$ cat src/rtl/up_down_counter_sequencer.sv
// Command-driven sequencer that steers an up/down counter between programmable bounds,
// either as a single lo->hi sweep or as a counted (or endless) lo->hi->lo bounce.
module up_down_counter_sequencer #(
    parameter int WIDTH  = 4,
    parameter int LOOP_W = 4
) (
    input  logic              clk,
    input  logic              rst_n,
    input  logic              cmd_valid,
    output logic              cmd_ready,
    input  logic              cmd_mode,
    input  logic [WIDTH-1:0]  cmd_lo,
    input  logic [WIDTH-1:0]  cmd_hi,
    input  logic [LOOP_W-1:0] cmd_loops,
    input  logic              abort,
    output logic [WIDTH-1:0]  count,
    output logic              up_down,
    output logic              busy,
    output logic              done,
    output logic              aborted,
    output logic              err,
    output logic [LOOP_W-1:0] loops_done,
    output logic [1:0]        dbg_state
);

    typedef enum logic [1:0] {
        IDLE     = 2'd0,
        RUN_UP   = 2'd1,
        RUN_DOWN = 2'd2
    } state_t;

    // Handshake: a command transfers on any rising edge where cmd_valid and
    // cmd_ready are both high; cmd_ready is high exactly while IDLE, so commands
    // presented during a run are simply not taken and leave no trace.

    state_t              r_state;
    logic [WIDTH-1:0]    r_count;
    logic                r_up_down;
    logic [LOOP_W-1:0]   r_loops_done;
    logic                r_done;
    logic                r_aborted;
    logic                r_err;
    logic                r_mode;
    logic [WIDTH-1:0]    r_lo;
    logic [WIDTH-1:0]    r_hi;
    logic [LOOP_W-1:0]   r_loops;

    state_t              w_state;
    logic [WIDTH-1:0]    w_count;
    logic                w_up_down;
    logic [LOOP_W-1:0]   w_loops_done;
    logic                w_done;
    logic                w_aborted;
    logic                w_err;
    logic                w_mode;
    logic [WIDTH-1:0]    w_lo;
    logic [WIDTH-1:0]    w_hi;
    logic [LOOP_W-1:0]   w_loops;
    logic [LOOP_W-1:0]   w_loops_inc;

    assign w_loops_inc = r_loops_done + 1'b1;

    always_comb begin
        w_state      = r_state;
        w_count      = r_count;
        w_up_down    = r_up_down;
        w_loops_done = r_loops_done;
        w_done       = 1'b0;
        w_aborted    = 1'b0;
        w_err        = 1'b0;
        w_mode       = r_mode;
        w_lo         = r_lo;
        w_hi         = r_hi;
        w_loops      = r_loops;
        case (r_state)
            IDLE: begin
                if (cmd_valid) begin
                    if (cmd_lo > cmd_hi) begin
                        w_err = 1'b1;
                    end else begin
                        w_mode       = cmd_mode;
                        w_lo         = cmd_lo;
                        w_hi         = cmd_hi;
                        w_loops      = cmd_loops;
                        w_count      = cmd_lo;
                        w_up_down    = 1'b1;
                        w_loops_done = '0;
                        w_state      = RUN_UP;
                    end
                end
            end
            RUN_UP: begin
                if (abort) begin
                    w_state   = IDLE;
                    w_aborted = 1'b1;
                end else if (r_count < r_hi) begin
                    w_count = r_count + 1'b1;
                end else if (!r_mode) begin
                    w_state = IDLE;
                    w_done  = 1'b1;
                end else begin
                    // Turnaround cycle: count holds at hi while direction flips.
                    w_state   = RUN_DOWN;
                    w_up_down = 1'b0;
                end
            end
            RUN_DOWN: begin
                if (abort) begin
                    w_state   = IDLE;
                    w_aborted = 1'b1;
                end else if (r_count > r_lo) begin
                    w_count = r_count - 1'b1;
                end else begin
                    w_loops_done = w_loops_inc;
                    if ((r_loops != '0) && (w_loops_inc == r_loops)) begin
                        w_state = IDLE;
                        w_done  = 1'b1;
                    end else begin
                        w_state   = RUN_UP;
                        w_up_down = 1'b1;
                    end
                end
            end
            default: begin
                w_state = IDLE;
            end
        endcase
    end

    always_ff @(posedge clk) begin
        if (!rst_n) begin
            r_state      <= IDLE;
            r_count      <= '0;
            r_up_down    <= 1'b1;
            r_loops_done <= '0;
            r_done       <= 1'b0;
            r_aborted    <= 1'b0;
            r_err        <= 1'b0;
            r_mode       <= 1'b0;
            r_lo         <= '0;
            r_hi         <= '0;
            r_loops      <= '0;
        end else begin
            r_state      <= w_state;
            r_count      <= w_count;
            r_up_down    <= w_up_down;
            r_loops_done <= w_loops_done;
            r_done       <= w_done;
            r_aborted    <= w_aborted;
            r_err        <= w_err;
            r_mode       <= w_mode;
            r_lo         <= w_lo;
            r_hi         <= w_hi;
            r_loops      <= w_loops;
        end
    end

    assign cmd_ready  = (r_state == IDLE);
    assign busy       = (r_state != IDLE);
    assign count      = r_count;
    assign up_down    = r_up_down;
    assign done       = r_done;
    assign aborted    = r_aborted;
    assign err        = r_err;
    assign loops_done = r_loops_done;
    assign dbg_state  = r_state;

endmodule
$ cat config.mk
export PLATFORM = ihp-sg13g2
export DESIGN_NAME = up_down_counter_sequencer
export DESIGN_NICKNAME = d
export VERILOG_FILES = /design/src/rtl/up_down_counter_sequencer.sv
export SDC_FILE = /design/constraint.sdc
export NUM_CORES = 1
export LEC_CHECK = 0
export ABC_CLOCK_PERIOD_IN_PS = 1600
export BUFFER_PORTS_ARGS = -buffer_cell sg13g2_buf_2
export CAP_MARGIN = 20
export CORE_MARGIN = 17
export CORE_UTILIZATION = 39
export CTS_BUF_LIST = sg13g2_buf_4
export DETAILED_ROUTE_END_ITERATION = 10
export PLACE_DENSITY_LB_ADDON = 0.2
export SETUP_SLACK_MARGIN = 0.4
export SLEW_MARGIN = 20
export SYNTH_ARGS = -nofsm -noshare
export SYNTH_HDL_FRONTEND = slang
export SYNTH_SLANG_ARGS = --single-unit
$ cat constraint.sdc
create_clock -name clk -period 1.6 [get_ports clk]
set_input_delay 0.16 -clock clk [delete_from_list [all_inputs] [get_ports clk]]
set_output_delay 0.16 -clock clk [all_outputs]
set_load 0.005 [all_outputs]
==> impl_metrics.env, run 1 <==
export IMPL_antenna_found_initial=0
export IMPL_viasPerCell=5.62
export IMPL_hold_viol=0
export IMPL_synth_top_area_share_pct=39.2
export IMPL_numCtsBuffers=5
export IMPL_cp_required_ns=1.68
export IMPL_setup_viol=0
export IMPL_post_dp_hpwl_um=5490
export IMPL_min_path_type="in2reg"
export IMPL_path_cells="buf_2, nor2b_2, nor3_1, a221oi_1, buf_2, and4_2, nand4_1, a21oi_1"
export IMPL_clockBufferDepth=2
export IMPL_synth_area_leaders="dfrbpq_1, a21oi_1, nand2_1"
export IMPL_grt_overflow=0
export IMPL_crit_path_start_kind="register"
export IMPL_antenna_left=0
export IMPL_start_util_pct=40.2
export IMPL_fin_worst_skew_ns=0.00843
export IMPL_clk_transition_reported_paths_ns=0.05
export IMPL_cap_violations=0
export IMPL_relSlewSlack_pct=92.0
export IMPL_gp_congestion=0.521
export IMPL_power_density_nw_per_um2=352
export IMPL_fp_dieH_um=127
export IMPL_core_um2=8400
export IMPL_fin_tns_setup_ns=0
export IMPL_p_leak_nw=274
export IMPL_post_route_util_pct=50.9
export IMPL_syn_inst=238
export IMPL_path_max_fanout=5
export IMPL_gr_usage_all_layers_pct=6.17
export IMPL_endpoint_kind="register"
export IMPL_wirelength_um=7530
export IMPL_synth_area_um2=3380
export IMPL_clock_latency_ns=0.20
export IMPL_die_w_um=127
export IMPL_tritoncts="built"
export IMPL_dr_pass1_iters=4
export IMPL_rows=24
export IMPL_yosysSeqAreaShare_pct=39.2
export IMPL_synth_warnings=1
export IMPL_synth_compound_area_share_pct=16.7
export IMPL_drive_gt1_share_pct=23.7
export IMPL_ys_seq_elements=27
export IMPL_final_max_slew_violation_count=0
export IMPL_synth_xor_area_share_pct=1.29
export IMPL_wire_per_inst_um=22.3
export IMPL_taps=0
export IMPL_synth_mux_area_share_pct=2.69
export IMPL_synth_simple_area_share_pct=33.6
export IMPL_vias=1898
export IMPL_status="finished clean"
export IMPL_period_minus_slack_ns=1.30
export IMPL_drv_fanout=0
export IMPL_cp_arrival_ns=1.38
export IMPL_syn_area_per_cell_um2=14.2
export IMPL_area_delta_synth_final_pct=26.6
export IMPL_drt_iter0_drc=106
export IMPL_synth_cell_types=34
export IMPL_grt_pass1_vias=1850
export IMPL_worst_slew_pin_slew_ns=0.202
export IMPL_post_route_period_util_pct=81.5
export IMPL_io_buffers=32
export IMPL_crit_path_top_delay_cell="and4_2"
export IMPL_rsz0062_at_grt="true"
export IMPL_cts_sinks=27
export IMPL_nNetsFinal=356
export IMPL_cts_max_level=2
export IMPL_power_w=0.00151
export IMPL_synth_comb_area_leader="simple AND/OR/NAND/NOR gates"
export IMPL_ctsHoldBuffers=0
export IMPL_vdd_drop_max_v=0.00235
export IMPL_dieArea_um2=16100
export IMPL_critPathKind="reg2reg"
export IMPL_grt_pass1_wl_um=11200
export IMPL_n_antenna_cell=0
export IMPL_final_cell_mix="buf_2, buf_1, nand2_1, tiehi, a21oi_1"
export IMPL_yosysTopAreaCell="dfrbpq_1"
export IMPL_cpMostUsedCell="buf_2"
export IMPL_cts_root_buf="buf_4"
export IMPL_final_common_cell="buf_2"
export IMPL_fmax_ghz=0.767
export IMPL_critPathMaxStageDelay_ns=0.23
export IMPL_io_pins=33
export IMPL_grt_max_degree=9
export IMPL_remaining_drc_errors=0
[cell type report]
class	instances	area, µm²
fillers	513	4130
multi-input cells	189	1920
flip-flops and latches	27	1340
repair buffers	81	700
tie cells	27	196
clock buffers	5	72.6
inverters	8	43.5
clock inverters	1	5.44
[cell families after synthesis]
logic type,count (synthesis)
AO/OA/AOI/OAI,56
XOR/XNOR,3
buffers and inverters,21
flip-flops,27
multiplexers,5
other,1
AND/OR/NAND/NOR,125
[final timing paths]
| kind | end | cells after the start | slack, ns | start |
|---|---|---|---|---|
| min reg2reg | r_hi[0] | 2 | 0.30 | r_hi[0] |
| max reg2reg | count[2] | 8 | 0.30 | count[2] |
| min | r_loops[0] | 3 | 0.13 | cmd_loops[0] |
| max | count[2] | 8 | 0.30 | count[2] |
[flip-flops by register name, summed over array words and instances, names as in the netlist]
register / flops
r_mode: 1
loops_done: 4
r_loops: 4
err: 1
dbg_state: 2
r_lo: 4
up_down: 1
count: 4
aborted: 1
done: 1
r_hi: 4
[stage by stage]
stage          worst slack [ns]  cells  area (µm²)  hold slack [ns]
3_5_place_dp              0.135    300        3810            0.296
5_1_grt                   0.237    338        4280            0.114
6_report                  0.296    338        4280            0.131
3_3_place_gp              0.183    300        3810            0.288
4_1_cts                   0.367    331        4140            0.122
2_1_floorplan             0.407    264        3570            0.250
[worst max-delay path: cells and delay by family, from the launching register on]
| kind | cells | cell delay (ns) |
|---|---|---|
| buffers and inverters | 2 | 0.22 |
| flip-flops | 1 | 0.21 |
| AND/OR/NAND/NOR | 4 | 0.52 |
| AO/OA/AOI/OAI | 2 | 0.24 |
[Yosys cell counts]
cell      count
buf_8         3
nand2_1      35
nor3_2        1
tiehi         1
buf_1         3
buf_2         4
nor2b_2       1
mux2_1        5
inv_1         8
xor2_1        2
or2_1         6
nand4_1       4
a221oi_1      6
nor2b_1       9
o21ai_1      12
nand2b_2      1
nor2_1       16
nor4_1        4
nand3_1       9
or3_1         3
and4_1        1
nand2b_1     20
xnor2_1       1
a21oi_1      30
dfrbpq_1     27
a22oi_1       3
or4_1         3
nand3b_1      1
nor3_1        4
and3_1        5
a21o_1        5
and4_2        1
and2_1        1
buf_4         3
[power by group]
group	internal [W]	switching (W)	total, W
clock network	0.000118	0.000147	0.000265
logic	0.000127	0.000147	0.000274
registers	0.000951	0.0000180	0.000969
total	0.00120	0.000312	0.00151
[layer usage]
layer   routed length [µm]  global-route usage (%)
Metal2                4170                    15.7
Metal3                3200                    9.71
Metal4                 152                       0
Metal5                   0                       0
[repair_timing]
action / CTS / global route
setup endpoints to repair: 24 / 16
gates resized for setup: 19 / 15
setup buffers: 25 / 7
pin swaps: 14 / 13
(Power assumes the default switching activity.)
==> run 2: changes to the inputs <==
Settings changed: ABC_CLOCK_PERIOD_IN_PS 1600 to 1280.
Clock period 1.6 ns to 1.28 ns, I/O delays scaled along.
==> impl_metrics.env, run 2 (synthesized netlist as in run 1, its figures left out) <==
export IMPL_routed_top_layer="Metal4"
export IMPL_area_delta_synth_final_pct=37.5
export IMPL_core_um2=8400
export IMPL_critPathKind="reg2reg"
export IMPL_grt_max_degree=9
export IMPL_drive_gt1_share_pct=37.1
export IMPL_clock_latency_ns=0.20
export IMPL_relSlewSlack_pct=90.3
export IMPL_fmax_ghz=0.762
export IMPL_hold_end="r_loops[1]"
export IMPL_post_dp_hpwl_um=5560
export IMPL_final_common_cell="buf_2"
export IMPL_nNetsFinal=350
export IMPL_rrSetupSlack_ns=-0.03
export IMPL_io_buffers=32
export IMPL_clockBufferDepth=2
export IMPL_reg2reg_depth=7
export IMPL_worstHoldPathCells=3
export IMPL_hold_viol=0
export IMPL_period_minus_slack_ns=1.31
export IMPL_fp_dieH_um=127
export IMPL_start_util_pct=40.2
export IMPL_gr_usage_all_layers_pct=6.60
export IMPL_numCtsBuffers=5
export IMPL_endpoint_kind="register"
export IMPL_antenna_found_initial=0
export IMPL_power_share_switching_pct=21.6
export IMPL_vias=1902
export IMPL_cp_arrival_ns=1.40
export IMPL_gp_congestion=0.486
export IMPL_final_cell_mix="buf_2, tiehi, buf_1, nand2_2"
export IMPL_taps=0
export IMPL_ctsHoldBuffers=0
export IMPL_intPower_w=0.00155
export IMPL_tritoncts="built"
export IMPL_p_leak_nw=265
export IMPL_remaining_drc_errors=0
export IMPL_n_antenna_cell=0
export IMPL_grt_pass1_wl_um=11900
export IMPL_fin_worst_skew_ns=0.00736
export IMPL_min_path_type="in2reg"
export IMPL_crit_path_start_kind="register"
export IMPL_grt_pass1_vias=1921
export IMPL_preCtsSetupSlack_ns=0.00160
export IMPL_viasPerCell=5.69
export IMPL_r2r_end="count[2]"
export IMPL_wl_metal4_um=261
export IMPL_cts_max_level=2
export IMPL_pwr_share_seq_pct=61.4
export IMPL_final_max_slew_violation_count=0
export IMPL_cap_violations=0
export IMPL_rsz0062_at_grt="true"
export IMPL_wl_metal2_um=4180
export IMPL_setup_slack_ns=-0.0320
export IMPL_path_max_fanout=3
export IMPL_wire_per_inst_um=22.8
export IMPL_io_pins=33
export IMPL_setup_viol=3
export IMPL_hold_start="cmd_loops[1]"
export IMPL_dieArea_um2=16100
export IMPL_pwr_share_clk_pct=17.9
export IMPL_power_w=0.00197
export IMPL_dr_pass1_iters=4
export IMPL_post_route_period_util_pct=103
export IMPL_status="finished with violations"
export IMPL_clk_transition_reported_paths_ns=0.06
export IMPL_cts_root_buf="buf_4"
export IMPL_wirelength_um=7620
export IMPL_combPwrFrac_pct=20.7
export IMPL_violations="setup timing"
export IMPL_power_density_nw_per_um2=425
export IMPL_cts_sinks=27
export IMPL_grt_overflow=0
export IMPL_die_w_um=127
export IMPL_num_fill_cells=469
export IMPL_worst_slew_pin_slew_ns=0.244
export IMPL_rows=24
export IMPL_drt_iter0_drc=100
export IMPL_r2r_start="count[0]"
export IMPL_wl_metal3_um=3180
export IMPL_p_switching_w=0.000426
export IMPL_vdd_drop_max_v=0.00405
export IMPL_drv_fanout=0
export IMPL_antenna_left=0
export IMPL_cp_required_ns=1.36
## run 2: changes by cell type in the layout (fill, tap and decap cells not counted), sizes merged
| cell | before | now |
|---|---|---|
| inv | 9 | 11 |
| buf | 86 | 80 |
## run 2: stage by stage
stage	hold WS [ns]	utilization, %	TNS [ns]	cell area (µm²)	cells
floorplan	0.218	-	0	3610	264
global placement	0.299	46.8	0	3930	309
detailed placement	0.303	46.8	0	3930	309
CTS	0.0805	53.0	0	4460	328
global route	0.0786	55.3	-0.605	4650	334
finish	0.0914	55.3	-0.0886	4650	334
## run 2: final cells by class
| type | instances | area (µm²) | area share, % |
|---|---|---|---|
| Tie cell | 27 | 196 | 4.22 |
| Multi-Input combinational cell | 189 | 2060 | 44.4 |
| Sequential cell | 27 | 1340 | 28.8 |
| Clock buffer | 5 | 72.6 | 1.56 |
| Timing Repair Buffer | 75 | 913 | 19.6 |
| Clock inverter | 3 | 16.3 | 0.351 |
| Inverter | 8 | 47.2 | 1.02 |
## run 2: power groups by stage
stage | logic [W] | registers [W] | clock network (W)
final | 0.000409 | 0.00121 | 0.000353
after global routing | 0.000443 | 0.00121 | 0.000398
after CTS | 0.000368 | 0.00121 | 0.000362
after detailed placement | 0.000299 | 0.00122 | 0
after global placement | 0.000295 | 0.00122 | 0
after floorplan | 0.000214 | 0.00122 | 0
## run 2: worst max path at each step
stage	from	endpoint	slack [ns]
5_1_grt	count[2]	count[0]	-0.09
2_1_floorplan	dbg_state[1]	count[1]	0.1
6_report	count[0]	count[2]	-0.03
4_1_cts	count[2]	count[2]	0.01
3_5_place_dp	count[2]	count[2]	0.002
3_3_place_gp	count[2]	count[1]	0.02
## run 2: metal layers
layer / vias to the layer above / global-route usage [%]
Metal5: - / 0
Metal4: 0 / 0.0888
Metal3: 49 / 9.91
Metal2: 843 / 17.3
Metal1: 1010 / -
## run 2: critical path, cell delays in order, from the launching register on
cell,delay [ns]
dfrbpq_2,0.21
nor2b_2,0.11
a21oi_1,0.11
a221oi_1,0.22
buf_1,0.13
nand4_1,0.17
o21ai_1,0.15
a21oi_1,0.09
## run 2: repair_timing
| action | CTS | global route |
|---|---|---|
| pin swaps | 29 | 28 |
| endpoints found under the setup margin | 29 | 31 |
| setup buffers | 11 | 6 |
| gates resized for setup | 57 | 27 |
| endpoints found under the hold margin | 0 | 0 |
==> run 3: changes to the inputs <==
Settings changed: HOLD_SLACK_MARGIN set to 0.12.
==> impl_metrics.env, run 3 (synthesized netlist as in run 1, its figures left out) <==
export IMPL_multi_input_area_um2=2070
export IMPL_grt_pass1_vias=1963
export IMPL_gp_congestion=0.486
export IMPL_pwr_share_clk_pct=17.7
export IMPL_antenna_found_initial=0
export IMPL_wirelength_um=7710
export IMPL_path_max_fanout=3
export IMPL_fin_worst_skew_ns=0.00744
export IMPL_violations="setup timing"
export IMPL_hold_viol=0
export IMPL_io_buffers=32
export IMPL_post_route_util_pct=57.3
export IMPL_reg2reg_depth=7
export IMPL_gr_usage_all_layers_pct=6.63
export IMPL_rrSetupSlack_ns=-0.02
export IMPL_drv_fanout=0
export IMPL_wire_per_inst_um=22.4
export IMPL_wl_metal3_um=3170
export IMPL_cp_arrival_ns=1.38
export IMPL_clockBufferDepth=2
export IMPL_clk_transition_reported_paths_ns=0.05
export IMPL_worst_slew_pin_slew_ns=0.250
export IMPL_rows=24
export IMPL_drive_gt1_share_pct=36.6
export IMPL_cts_sinks=27
export IMPL_core_um2=8400
export IMPL_final_common_cell="buf_2"
export IMPL_setup_viol=3
export IMPL_numCtsBuffers=5
export IMPL_min_path_type="in2reg"
export IMPL_post_dp_hpwl_um=5560
export IMPL_grt_pass1_wl_um=12000
export IMPL_intPower_w=0.00156
export IMPL_hold_start="cmd_lo[2]"
export IMPL_fp_dieH_um=127
export IMPL_crit_path_start_kind="register"
export IMPL_clock_latency_ns=0.20
export IMPL_rsz0062_at_grt="true"
export IMPL_critPathKind="reg2reg"
export IMPL_r2r_end="count[2]"
export IMPL_start_util_pct=40.2
export IMPL_period_minus_slack_ns=1.30
export IMPL_pwr_share_seq_pct=60.9
export IMPL_drt_iter0_drc=126
export IMPL_final_cell_mix="buf_2, tiehi, nand2_2, buf_1"
export IMPL_remaining_drc_errors=0
export IMPL_die_w_um=127
export IMPL_seq_area_um2=1340
export IMPL_antenna_left=0
export IMPL_cap_violations=0
export IMPL_dieArea_um2=16100
export IMPL_placed_cells=309
export IMPL_p_leak_nw=258
export IMPL_wl_metal4_um=293
export IMPL_wl_metal2_um=4240
export IMPL_grt_overflow=0
export IMPL_r2r_start="count[0]"
export IMPL_tritoncts="built"
export IMPL_setup_slack_ns=-0.0217
export IMPL_hold_end="r_lo[2]"
export IMPL_post_route_period_util_pct=102
export IMPL_power_density_nw_per_um2=413
export IMPL_vias=1936
export IMPL_n_antenna_cell=0
export IMPL_area_delta_synth_final_pct=42.6
export IMPL_vdd_drop_max_v=0.00403
export IMPL_endpoint_kind="register"
export IMPL_taps=0
export IMPL_grt_max_degree=9
export IMPL_worstHoldPathCells=3
export IMPL_dr_pass1_iters=4
export IMPL_cp_required_ns=1.36
export IMPL_io_pins=33
export IMPL_num_fill_cells=459
export IMPL_power_share_switching_pct=21.5
export IMPL_final_max_slew_violation_count=0
export IMPL_p_switching_w=0.000427
export IMPL_cts_max_level=2
export IMPL_nNetsFinal=360
export IMPL_viasPerCell=5.63
export IMPL_combPwrFrac_pct=21.4
export IMPL_relSlewSlack_pct=90.0
export IMPL_cts_root_buf="buf_4"
export IMPL_status="finished with violations"
export IMPL_fmax_ghz=0.768
export IMPL_final_cells=344
run 3: changes by cell type in the layout (fill, tap and decap cells not counted), sizes merged:
cell	before	now
dlygate4sd3	0	10
run 3: worst max-delay path by stage:
stage               cells past startpoint         start  slack [ns]  endpoint
floorplan                               7  dbg_state[1]         0.1  count[1]
global placement                        7      count[2]        0.02  count[1]
detailed placement                      7      count[2]       0.002  count[2]
CTS                                     7      count[2]        0.01  count[2]
global route                            7      count[2]       -0.09  count[0]
finish                                  7      count[0]       -0.02  count[2]
run 3: layer usage:
metal   vias to the layer above  part of all wire [%]  GRT usage, %
Metal5                        -                     0             0
Metal4                        0                   3.8        0.0888
Metal3                       51                    41          10.0
Metal2                      856                    55          17.3
Metal1                     1029                     -             -
run 3: layout make-up:
class                   instances  share of cell area, %
multi-input cells             189                   43.0
clock buffers                   5                   1.51
flip-flops and latches         27                   27.7
repair buffers                 85                   22.3
inverters                       8                  0.979
clock inverters                 3                  0.339
tie cells                      27                   4.07
run 3: timing repair:
| action | in CTS | in global routing |
|---|---|---|
| resized for setup | 57 | 29 |
| hold buffers | 9 | 1 |
| pin swaps | 29 | 26 |
| setup endpoints to repair | 29 | 31 |
| endpoints found under the hold margin | 9 | 1 |
| setup buffers | 11 | 6 |
run 3: power groups by stage:
stage	Combinational (W)	Clock [W]	Sequential, W
3_3_place_gp	0.000295	0	0.00122
4_1_cts	0.000384	0.000362	0.00121
6_report	0.000427	0.000352	0.00121
3_5_place_dp	0.000299	0	0.00122
2_1_floorplan	0.000214	0	0.00122
5_1_grt	0.000463	0.000398	0.00121
run 3: worst max-delay path: stages, from the launching register on:
cell	delay, ns
dfrbpq_2	0.21
nor2b_2	0.11
a21oi_1	0.11
a221oi_1	0.22
buf_1	0.13
nand4_1	0.17
o21ai_1	0.15
a21oi_1	0.09
run 3: metrics by stage:
stage	setup TNS [ns]	power [W]	cell area, µm²	setup slack, ns	hold slack [ns]
finish	-0.0527	0.00199	4820	-0.0217	0.136
global route	-0.605	0.00208	4820	-0.0908	0.133
floorplan	0	0.00143	3610	0.0966	0.218
detailed placement	0	0.00152	3930	0.00160	0.303
global placement	0	0.00152	3930	0.0159	0.299
CTS	0	0.00196	4600	0.00999	0.123
